--- src/rtl/processor_pkg.sv ---
// Shared register-file constants and writeback selection encoding.
// Imported by the writeback unit and its load-result FIFO.
package processor_pkg;

    localparam int DATA_W  = 16;
    localparam int ADDR_W  = 4;
    localparam int NUM_REG = 16;

    localparam logic [ADDR_W-1:0] REG_ZERO = '0;

    typedef enum logic [1:0] {
        WB_NONE,
        WB_DRAIN,
        WB_ALU,
        WB_LOAD
    } wb_sel_e;

endpackage

--- src/rtl/wb_result_fifo.sv ---
// Load-result buffer in front of the register file write port.
// Power-of-two depth, pointers wrap naturally.
module wb_result_fifo
    import processor_pkg::*;
#(
    parameter int WIDTH = ADDR_W + DATA_W,
    parameter int DEPTH = 4
) (
    input  logic                       clock,
    input  logic                       reset,
    input  logic                       push,
    input  logic [WIDTH-1:0]           push_data,
    input  logic                       pop,
    output logic [WIDTH-1:0]           head,
    output logic                       full,
    output logic                       empty,
    output logic [$clog2(DEPTH):0]     count
);

    localparam int PW = $clog2(DEPTH);
    localparam int CW = PW + 1;

    logic [WIDTH-1:0] mem [DEPTH];
    logic [PW-1:0]    wr_ptr;
    logic [PW-1:0]    rd_ptr;
    logic             do_push;
    logic             do_pop;

    assign full    = (count == CW'(DEPTH));
    assign empty   = (count == '0);
    assign do_push = push && !full;
    assign do_pop  = pop && !empty;
    assign head    = mem[rd_ptr];

    always_ff @(posedge clock) begin
        if (do_push) begin
            mem[wr_ptr] <= push_data;
        end
    end

    always_ff @(posedge clock or negedge reset) begin
        if (!reset) begin
            wr_ptr <= '0;
            rd_ptr <= '0;
            count  <= '0;
        end else begin
            if (do_push) begin
                wr_ptr <= wr_ptr + PW'(1);
            end
            if (do_pop) begin
                rd_ptr <= rd_ptr + PW'(1);
            end
            unique case ({do_push, do_pop})
                2'b10:   count <= count + CW'(1);
                2'b01:   count <= count - CW'(1);
                default: count <= count;
            endcase
        end
    end

endmodule

--- src/rtl/reg_writeback_unit.sv ---
// Register-file write-port arbiter with per-register pending scoreboard.
// ALU results go direct; load results queue in a small FIFO.
module reg_writeback_unit
    import processor_pkg::*;
#(
    parameter int DATA_W  = processor_pkg::DATA_W,
    parameter int ADDR_W  = processor_pkg::ADDR_W,
    parameter int NUM_REG = processor_pkg::NUM_REG,
    parameter int QDEPTH  = 4
) (
    input  logic              clock,
    input  logic              reset,
    input  logic              issue_valid,
    input  logic [ADDR_W-1:0] issue_rd,
    output logic              issue_ready,
    input  logic [ADDR_W-1:0] query_rs1,
    input  logic [ADDR_W-1:0] query_rs2,
    output logic              busy_rs1,
    output logic              busy_rs2,
    input  logic              alu_valid,
    input  logic [ADDR_W-1:0] alu_rd,
    input  logic [DATA_W-1:0] alu_data,
    output logic              alu_ready,
    input  logic              mem_valid,
    input  logic [ADDR_W-1:0] mem_rd,
    input  logic [DATA_W-1:0] mem_data,
    output logic              mem_ready,
    output logic              rf_write,
    output logic [ADDR_W-1:0] rf_rd,
    output logic [DATA_W-1:0] rf_writedata,
    output logic              err_unexpected
);

    localparam int CW = $clog2(QDEPTH) + 1;
    localparam logic [ADDR_W-1:0] RZ = ADDR_W'(REG_ZERO);

    typedef struct packed {
        logic [ADDR_W-1:0] rd;
        logic [DATA_W-1:0] data;
    } result_t;

    logic [NUM_REG-1:0] pending;
    logic [NUM_REG-1:0] pending_nxt;
    logic               err_nxt;

    result_t            fifo_in;
    result_t            fifo_head;
    logic               fifo_full;
    logic               fifo_empty;
    logic [CW-1:0]      fifo_count;
    logic               fifo_pop;
    logic               mem_push;

    wb_sel_e            sel;
    logic               win_valid;
    logic               win_write;
    logic [ADDR_W-1:0]  win_rd;
    logic [DATA_W-1:0]  win_data;
    logic               issue_fire;

    assign issue_ready = (issue_rd == RZ) || !pending[issue_rd];
    assign issue_fire  = issue_valid && issue_ready;

    assign busy_rs1 = (query_rs1 != RZ) && pending[query_rs1];
    assign busy_rs2 = (query_rs2 != RZ) && pending[query_rs2];

    assign alu_ready = !fifo_full;
    assign mem_ready = !fifo_full;
    assign mem_push  = mem_valid && mem_ready;

    assign fifo_in.rd   = mem_rd;
    assign fifo_in.data = mem_data;

    wb_result_fifo #(
        .WIDTH (ADDR_W + DATA_W),
        .DEPTH (QDEPTH)
    ) u_fifo (
        .clock     (clock),
        .reset     (reset),
        .push      (mem_push),
        .push_data (fifo_in),
        .pop       (fifo_pop),
        .head      (fifo_head),
        .full      (fifo_full),
        .empty     (fifo_empty),
        .count     (fifo_count)
    );

    // A full queue wins over the ALU so loads can never starve forever.
    always_comb begin
        sel = WB_NONE;
        priority case (1'b1)
            fifo_full && !fifo_empty: sel = WB_DRAIN;
            alu_valid:                sel = WB_ALU;
            fifo_count != '0:         sel = WB_LOAD;
            default:                  sel = WB_NONE;
        endcase
    end

    always_comb begin
        win_rd   = '0;
        win_data = '0;
        fifo_pop = 1'b0;
        unique case (sel)
            WB_ALU: begin
                win_rd   = alu_rd;
                win_data = alu_data;
            end
            WB_DRAIN, WB_LOAD: begin
                win_rd   = fifo_head.rd;
                win_data = fifo_head.data;
                fifo_pop = 1'b1;
            end
            default: ;
        endcase
    end

    assign win_valid = (sel != WB_NONE);
    assign win_write = win_valid && (win_rd != RZ);

    always_comb begin
        pending_nxt = pending;
        if (issue_fire && issue_rd != RZ) begin
            pending_nxt[issue_rd] = 1'b1;
        end
        if (win_write) begin
            pending_nxt[win_rd] = 1'b0;
        end
        err_nxt = err_unexpected || (win_write && !pending[win_rd]);
    end

    always_ff @(posedge clock or negedge reset) begin
        if (!reset) begin
            pending        <= '0;
            err_unexpected <= 1'b0;
            rf_write       <= 1'b0;
            rf_rd          <= '0;
            rf_writedata   <= '0;
        end else begin
            pending        <= pending_nxt;
            err_unexpected <= err_nxt;
            rf_write       <= win_write;
            if (win_write) begin
                rf_rd        <= win_rd;
                rf_writedata <= win_data;
            end
        end
    end

endmodule

--- config.mk ---
export PLATFORM = ihp-sg13g2
export DESIGN_NAME = reg_writeback_unit
export DESIGN_NICKNAME = d
export VERILOG_FILES = /design/src/rtl/processor_pkg.sv /design/src/rtl/wb_result_fifo.sv /design/src/rtl/reg_writeback_unit.sv
export SDC_FILE = /design/constraint.sdc
export NUM_CORES = 1
export LEC_CHECK = 0
export ABC_AREA = 1
export BUFFER_PORTS_ARGS = -buffer_cell sg13g2_buf_2
export CAP_MARGIN = 20
export CORE_ASPECT_RATIO = 1.2
export CORE_MARGIN = 20
export CORE_UTILIZATION = 40
export DETAILED_ROUTE_END_ITERATION = 8
export GPL_TIMING_DRIVEN = 1
export SLEW_MARGIN = 25
export SYNTH_ARGS = -nofsm -noshare
export SYNTH_HDL_FRONTEND = slang
export SYNTH_SLANG_ARGS = --single-unit
--- constraint.sdc ---
create_clock -name clock -period 2.7 [get_ports clock]
set_input_delay 0.54 -clock clock [delete_from_list [all_inputs] [get_ports clock]]
set_output_delay 0.54 -clock clock [all_outputs]
set_load 0.02 [all_outputs]
==> metrics.csv, run 1 <==
metric,value,unit
worstMarginPinSlew,0.4788,ns
drt_iter0_drc,275,
cts_root_buf,buf_8,
setup_viol,0,
rows,49,
clock_skew,0.003552,ns
wl_metal2,13060,um
fin_nets,1088,
fill_cells,1726,
violations,fanout limit,
power_leakage,0.9882,uW
wl_metal3,10490,um
synth_largest_area_cell,dfrbpq_1,
numPlacedInstances,980,
synth.yosys.seq_area_share,0.5121,
start_kind,primary input,
fin_setup_tns,0,ns
place_area,0.01304,mm2
dieArea,0.04509,mm2
irDropWorstVdd,0.007500,V
grt_pass1_vias,5882,
cts_resized,0,
num_vias,5820,
critical_path_buf_inv_count,2,
pwr-share-comb,0.259,
total_power,8740,uW
ctsHoldBuffers,0,
gp_congestion,0.5537,
die_h,228.6,um
grt_busiest_layer,Metal2,
ys.flop_type,dfrbpq_1,
grtUsagemetal2,0.1831,
clk_latency,0.36,ns
p_clk_frac,0.279,
core-area,0.02907,mm2
io_buffers,83,
cts.reportedPaths.clkPinSlew,0.02,ns
drv_fanout,1,
diodes,0,
tritoncts,built,
ios,84,
fmax,517.7,MHz
crit_fanout,8,
antenna_found_initial,0,
internal_power,6280,uW
drive_gt1_frac,0.1520,
crit_required,2.16,ns
slowest_delay,0.22,ns
ys_ff_latch,124,
drt-wirelength-per-cell,23.28,um
via_per_inst,5.634,
p_switching,2459,uW
synth_top_cell_area_share,0.5121,
cts.path.max_buffers,3,
stdcell_count,1033,
syn_area_per_cell,14.68,um2
relSlewSlack,0.8091,
initial_core_util,0.4080,
critical_path_class,in -> out,
slew_violations,0,
holdWs,0.2815,ns
min_path_type,reg -> reg,
dp_hpwl,18650,um
grt_pass1_wl,37210,um
wl_metal4,480,um
fin_crit,1.932,ns
crit_arrival,1.39,ns
cpMaxStageDelayCell,nor2_1,
grt.overflow.total,0,
cap_violations,0,
path_delay_family,simple AND/OR/NAND/NOR gates,
fin_crit_sh,0.7154,
cts_setup_buffers,0,
design_area,0.01457,mm2
synthTopCellsByCount,"nand2_1 (163), dfrbpq_1 (124), o21ai_1 (118), inv_1 (81), a21oi_1 (62)",
crit_path_cell_trace,buf_2 -> nor2_1 -> a22oi_1 -> a21oi_1 -> nor2_1 -> and2_1 -> buf_2,
tapCellCount,0,
status,"finished, violations left",
drt-total-wl,24050,um
end_kind,output port,
die_w,197.2,um
swShare,0.2814,
use_metal4,0,
drc,0,
area.growth.synth_to_final,22.79,%
seqPwrFrac,0.462,
yosys_warnings,1,
hold_viol_final,0,
metal3_usage,0.1123,
grt_max_degree,17,
numCtsBuffers,49,
syn-cell-area,0.01186,mm2
htree_levels,5,
cts.sinks,124,
yosysMostFrequentCell,nand2_1,
p_per_area,600.0,mW/mm2
synthTopCellsByArea,"dfrbpq_1 (51%), nand2_1 (10%), o21ai_1 (9.0%)",
drtAntennaViolNets,0,
track_usage,0.07175,
netlist_instances,808,
first_pass_iters,4,
ys_types,27,
rsz0062_at_grt,false,
==> area by class of cell <==
| class | count | area (um2) | share of cell area |
|---|---|---|---|
| sequential | 124 | 6075 | 0.4170 |
| timing repair buffer | 141 | 1187 | 0.08147 |
| clock buffer | 49 | 1504 | 0.1033 |
| tie | 80 | 580.6 | 0.03986 |
| inverter | 86 | 499.0 | 0.03426 |
| clock inverter | 4 | 21.77 | 0.001495 |
| multi-input combinational | 549 | 4699 | 0.3226 |
==> power groups by stage <==
stage,combinational [uW],sequential [uW],clock (uW)
2_1_floorplan,1730,4000,0
3_3_place_gp,2220,4050,0
3_5_place_dp,2270,4050,0
4_1_cts,2280,4040,2470
5_1_grt,2560,4100,2560
6_report,2270,4030,2440
==> worst register-to-register path, stage delays in order (launching register included) <==
cell and delay [ns]:
dfrbpq_1 0.29, inv_8 0.06, buf_1 0.16, nor2_1 0.10, nor3_1 0.08, o21ai_1 0.12
nand2_2 0.11, nor2_2 0.16, nand2_2 0.19, buf_1 0.17, buf_1 0.15, nor2_1 0.08
a21oi_1 0.04
==> layer usage <==
metal   part of all wire  vias to the layer above
Metal5           0.00079                        -
Metal4             0.020                        6
Metal3              0.44                      126
Metal2              0.54                     2567
Metal1                 -                     3121
==> placed cells by master (no fill, tap or decap), types with 7 or more instances in the layout <==
cell type	n
a21oi_1	62
a22oi_1	28
buf_1	54
buf_16	16
buf_2	86
buf_8	33
dfrbpq_1	124
inv_1	85
nand2_1	163
nand2_2	8
nand2b_1	33
nand3_1	47
nor2_1	60
nor2_2	7
o21ai_1	118
tiehi	80
==> path summary, 6_finish.rpt <==
kind	cells past startpoint	from	slack [ns]	endpoint
max in group asynchronous	4	reset	1.60	rf_writedata[12]
worst max-delay path	7	issue_rd[0]	0.77	issue_ready
min in group asynchronous	1	reset	0.40	rf_rd[1]
worst min register to register	2	err_unexpected	0.28	err_unexpected
worst max register to register	12	u_fifo.rd_ptr[0]	0.86	rf_writedata[15]
worst min-delay path	2	err_unexpected	0.28	err_unexpected
==> cells by family (layout without fill, tap and decap cells) <==
group           Yosys count  after routing  share of synthesized area
flops                   124            124                     0.5121
buf+inv                 134            280                    0.09117
xor+xnor                  5              5                   0.006119
simple gates            336            336                     0.2267
other cells               1             80                  0.0006119
compound gates          208            208                     0.1633
==> through the flow <==
stage,setup slack (ns),utilization
after global routing,0.6732,0.5010
final,0.7684,0.5010
after floorplan,1.001,-
after global placement,0.7600,0.4485
after detailed placement,0.6827,0.4485
after CTS,0.7726,0.5010
==> registers in the layout, indices dropped and copies added (netlist names), 2 cells and up <==
| name | count |
|---|---|
| u_fifo.rd_ptr | 2 |
| rf_rd | 4 |
| rf_writedata | 16 |
| u_fifo.wr_ptr | 2 |
| u_fifo.mem | 80 |
| u_fifo.count | 3 |
| pending | 15 |
No activity file was read; power rests on OpenSTA's default activity.
==> inputs of run 2 (changes only) <==
==> constraint.sdc (replaced) <==
create_clock -name clock -period 1.6 [get_ports clock]
set_input_delay 0.32 -clock clock [delete_from_list [all_inputs] [get_ports clock]]
set_output_delay 0.32 -clock clock [all_outputs]
set_load 0.02 [all_outputs]
==> run 2 against run 1 <==
The run still ends with fanout limit unresolved. Final cell count increased by 1.3%. Sequential cell count unchanged. Wire length increased by 1.9%. Sequential power increased by 69%. Non-clock buffer count increased by 13. Clock skew increased by 0.0033 ns. Via count increased by 1.5%. Register-to-register slack got worse by 0.71 ns. Sequential share of layout area decreased by 0.32 points. Core utilization increased by 0.40 points. Power increased by 70%.
==> metrics.csv, run 2 (same netlist as run 1, synthesis figures left out) <==
metric,value,unit
critical_path_class,in -> out,
fin_crit_sh,0.9165,
post-route-util,0.5050,
ios,84,
wl_metal4,607,um
io_buffers,83,
power_leakage,0.9804,uW
regMostFlops,u_fifo.mem,
cts.path.max_buffers,3,
rsz0062_at_grt,false,
reg.largest.list,"u_fifo.mem: 80 flops, rf_writedata: 16 flops, pending: 15 flops",
critical_path_buf_inv_count,2,
gp_congestion,0.5313,
slowest_delay,0.23,ns
tritoncts,built,
fill_cells,1745,
status,"finished, violations left",
core-area,0.02907,mm2
slew_violations,0,
dp_hpwl,18870,um
drt_iter0_drc,213,
die_w,197.2,um
dieArea,0.04509,mm2
wl_metal3,10560,um
rows,49,
crit_path_cell_trace,buf_2 -> nor2_1 -> a22oi_1 -> a21oi_1 -> nor2b_1 -> and2_1 -> buf_2,
start_kind,primary input,
fin_crit,1.466,ns
via_per_inst,5.647,
p_clk_frac,0.279,
cts_setup_buffers,0,
grt_max_degree,17,
drt-wirelength-per-cell,23.43,um
first_pass_iters,4,
cap_violations,0,
initial_core_util,0.4080,
crit_fanout,7,
swShare,0.2827,
p_switching,4198,uW
wl_metal2,13320,um
path_delay_family,simple AND/OR/NAND/NOR gates,
hold_viol_final,0,
min_path_type,in -> reg,
setup_viol,0,
violations,fanout limit,
cp_common_cell,buf_2,
end_kind,output port,
worstMarginPinSlew,0.2783,ns
relSlewSlack,0.8890,
mostFrequentLayoutCells,"nand2_1 (163), dfrbpq_1 (123), o21ai_1 (118), buf_2 (89), inv_1 (85)",
crit_arrival,1.15,ns
internal_power,10650,uW
num_vias,5907,
crit_required,1.28,ns
die_h,228.6,um
pwr-share-comb,0.262,
final_common_cell,nand2_1,
grt_pass1_vias,5988,
drt-total-wl,24510,um
clock_skew,0.006852,ns
fin_setup_tns,0,ns
largest_reg_flops,80,
drive_gt1_frac,0.1558,
cts.sinks,124,
clk_latency,0.36,ns
p_per_area,1011,mW/mm2
tapCellCount,0,
antenna_found_initial,0,
grt_pass1_wl,38660,um
htree_levels,5,
drtAntennaViolNets,0,
seqPwrFrac,0.460,
drc,0,
cts.reportedPaths.clkPinSlew,0.02,ns
drv_fanout,1,
diodes,0,
fin_nets,1101,
r2r_slack,0.15,ns
track_usage,0.07415,
cpMaxStageDelayCell,nor2_1,
numCtsBuffers,49,
irDropWorstVdd,0.01889,V
area.growth.synth_to_final,23.77,%
fmax,682.0,MHz
grt.overflow.total,0,
cts_root_buf,buf_8,
[run 2: cell count changes in the layout (fill, tap and decap cells not counted), sizes merged]
cell,before,now
buf,190,203
[run 2: layout make-up]
| cell class | count | area [um2] | share of cell area |
|---|---|---|---|
| clock buffers | 49 | 1504 | 0.1024 |
| multi-input cells | 549 | 4699 | 0.3201 |
| clock inverters | 4 | 21.77 | 0.001483 |
| inverters | 86 | 499.0 | 0.03398 |
| flip-flops and latches | 124 | 6076 | 0.4139 |
| tie cells | 80 | 580.6 | 0.03955 |
| repair buffers | 154 | 1301 | 0.08861 |
[run 2: final timing paths]
| path | endpoint | from | cells after the start |
|---|---|---|---|
| max in group asynchronous | rf_writedata[6] | reset | 3 |
| setup / recovery | issue_ready | issue_rd[1] | 7 |
| hold / removal | rf_writedata[11] | alu_data[11] | 3 |
| hold reg to reg | err_unexpected | err_unexpected | 2 |
| min in group asynchronous | pending[11] | reset | 1 |
| setup reg to reg | rf_writedata[4] | u_fifo.rd_ptr[1] | 9 |
[run 2: power groups by stage]
stage / Sequential (uW) / Clock [uW] / Combinational [uW]
after floorplan: 6740 / 0 / 2920
after global placement: 6850 / 0 / 3820
after detailed placement: 6850 / 0 / 3890
after CTS: 6840 / 4180 / 3910
after global routing: 6940 / 4330 / 4430
final: 6830 / 4140 / 3880
[run 2: what timing repair did]
action / in CTS / in global routing
resized for setup: 0 / 2
endpoints found under the setup margin: 0 / 5
hold buffers: 0 / 0
[run 2: stage by stage]
step	setup WS, ns	hold slack (ns)	std cells	total power (uW)	cell area, um2
3_3_place_gp	0.1254	0.2757	993	10670	13150
5_1_grt	0.0004898	0.1620	1046	15700	14680
2_1_floorplan	0.2865	0.2657	887	9661	12440
6_report	0.1336	0.1823	1046	14850	14680
4_1_cts	0.1066	0.1574	1046	14920	14680
3_5_place_dp	0.09641	0.2786	993	10740	13150
[run 2: tightest hold or removal path, delay by kind of cell]
family,cells,cell delay [ns]
AO/OA/AOI/OAI,2,0.13
buffers and inverters,1,0.06
[run 2: layer usage]
| metal | share of wire | GRT usage | vias to the layer above |
|---|---|---|---|
| Metal4 | 0.025 | 0.0003986 | 2 |
| Metal1 | - | - | 3139 |
| Metal5 | 0.00078 | 0 | - |
| Metal3 | 0.43 | 0.1143 | 99 |
| Metal2 | 0.54 | 0.1911 | 2667 |
==> inputs of run 3 (changes only) <==
--- a/config.mk
+++ b/config.mk
@@ -6,12 +6,12 @@
 export NUM_CORES = 1
 export LEC_CHECK = 0
 export ABC_AREA = 1
-export BUFFER_PORTS_ARGS = -buffer_cell sg13g2_buf_2
 export CAP_MARGIN = 20
 export CORE_ASPECT_RATIO = 1.2
 export CORE_MARGIN = 20
 export CORE_UTILIZATION = 40
 export DETAILED_ROUTE_END_ITERATION = 8
+export DONT_BUFFER_PORTS = 1
 export GPL_TIMING_DRIVEN = 1
 export SLEW_MARGIN = 25
 export SYNTH_ARGS = -nofsm -noshare
==> run 3 against run 2 <==
The run still ends with fanout limit unresolved. Maximum frequency shrank 0.19%. Die area is the same. Setup slack lost 0.0027 ns. Critical endpoint is now busy_rs2. First-iteration DRC count grew 8.5%. Critical path type is now reg -> out. Power shrank 1.3%.
==> metrics.csv, run 3 (same netlist as run 1, synthesis figures left out) <==
metric,value,unit
cts.sinks,124,
drc,0,
track_usage,0.07170,
p_per_area,1052,mW/mm2
grt_max_degree,45,
slew_violations,0,
dieArea,0.04509,mm2
initial_core_util,0.4080,
pwr-share-comb,0.239,
reg.largest.list,"u_fifo.mem: 80 flops, rf_writedata: 16 flops, pending: 15 flops",
fill_cells,1770,
power_leakage,1.017,uW
core-area,0.02907,mm2
grt.overflow.total,0,
cts.reportedPaths.clkPinSlew,0.03,ns
grt_pass1_vias,5543,
via_per_inst,5.805,
drt-wirelength-per-cell,24.90,um
drv_fanout,1,
dp_hpwl,18300,um
fin_crit_sh,0.9182,
cts_root_buf,buf_8,
p_switching,4126,uW
crit_fanout,3,
fmax,680.7,MHz
grt_pass1_wl,36780,um
tapCellCount,0,
relSlewSlack,0.8770,
drt-total-wl,23930,um
cap_violations,0,
numCtsBuffers,49,
die_w,197.2,um
first_pass_iters,5,
min_path_type,in -> async,
ios,84,
seqPwrFrac,0.478,
fin_crit,1.469,ns
place_ws,0.1738,ns
mostFrequentLayoutCells,"nand2_1 (163), dfrbpq_1 (122), o21ai_1 (118), inv_1 (85), tiehi (80)",
p_clk_frac,0.283,
swShare,0.2815,
drive_gt1_frac,0.08741,
drt_iter0_drc,231,
antenna_found_initial,0,
internal_power,10530,uW
die_h,228.6,um
worstMarginPinSlew,0.3083,ns
rsz0062_at_grt,false,
num_vias,5579,
final_common_cell,nand2_1,
fin_setup_tns,0,ns
clock_skew,0.006628,ns
regMostFlops,u_fifo.mem,
start_kind,flip-flop,
numPlacedInstances,908,
htree_levels,5,
gp_congestion,0.5208,
area.growth.synth_to_final,17.48,%
diodes,0,
tritoncts,built,
hold_viol_final,0,
violations,fanout limit,
drtAntennaViolNets,0,
cts.path.max_buffers,3,
rows,49,
status,"finished, violations left",
crit_required,1.28,ns
cts_setup_buffers,0,
fin_nets,1016,
stdcell_count,961,
ctsHoldBuffers,0,
crit_arrival,1.15,ns
largest_reg_flops,80,
io_buffers,0,
ff_latch_area,0.006078,mm2
end_kind,output port,
finalWorstSetupSlack,0.1309,ns
irDropWorstVdd,0.01484,V
clk_latency,0.37,ns
multi_input_area,0.004699,mm2
critical_path_class,reg -> out,
setup_viol,0,
run 3: cell types whose count changed in the layout (fill, tap and decap cells not counted):
cell and delta:
buf_2 -81, buf_1 -5, buf_8 +1, dfrbpq_1 -1, dfrbpq_2 +1
run 3: per-stage QoR:
stage	utilization	hold slack [ns]	power [uW]	area [um2]
6_report	0.4794	0.05563	14660	13940
2_1_floorplan	-	0.2657	9661	12440
3_5_place_dp	0.4268	0.2796	10530	12410
3_3_place_gp	0.4268	0.2749	10450	12410
5_1_grt	0.4794	0.04346	15470	13940
4_1_cts	0.4792	0.06038	14720	13930
run 3: final cells by class:
| type | count | share of cell area |
|---|---|---|
| Tie cell | 80 | 0.04166 |
| Multi-Input combinational cell | 549 | 0.3372 |
| Inverter | 86 | 0.03580 |
| Clock buffer | 49 | 0.1079 |
| Sequential cell | 124 | 0.4361 |
| Timing Repair Buffer | 69 | 0.03971 |
| Clock inverter | 4 | 0.001562 |
run 3: critical path: stages (launching register included):
cell	delay, ns
dfrbpq_1	0.21
inv_1	0.09
a21oi_1	0.08
o21ai_1	0.05
nand3_1	0.05
nand2_1	0.05
o21ai_1	0.24
run 3: power by group through the flow:
stage,Sequential (uW),Combinational [uW],Clock [uW]
after CTS,7010,3510,4190
after global placement,7030,3420,0
after floorplan,6740,2920,0
after global routing,7120,4000,4350
after detailed placement,7030,3500,0
final,7000,3500,4150
run 3: what timing repair did:
action,in CTS,in global routing
resized for setup,0,2
endpoints found under the hold margin,0,0
endpoints found under the setup margin,0,2
run 3: layer usage:
layer / vias to the layer above / GRT usage / wire [um]
Metal1: 2962 / - / -
Metal3: 99 / 0.1097 / 10310
Metal2: 2516 / 0.1855 / 13010
Metal5: - / 0 / 19
Metal4: 2 / 0.0007972 / 587
run 3: worst paths after layout:
path	start	to	slack [ns]	cells after the start
setup / recovery	pending[3]	busy_rs2	0.13	6
hold / removal	reset	pending[13]	0.06	0
setup reg to reg	u_fifo.rd_ptr[1]	rf_writedata[6]	0.21	9
hold reg to reg	u_fifo.mem[0][0]	u_fifo.mem[0][0]	0.28	2
max in group asynchronous	reset	rf_writedata[10]	1.51	0
min in group clock	issue_valid	pending[4]	0.08	2
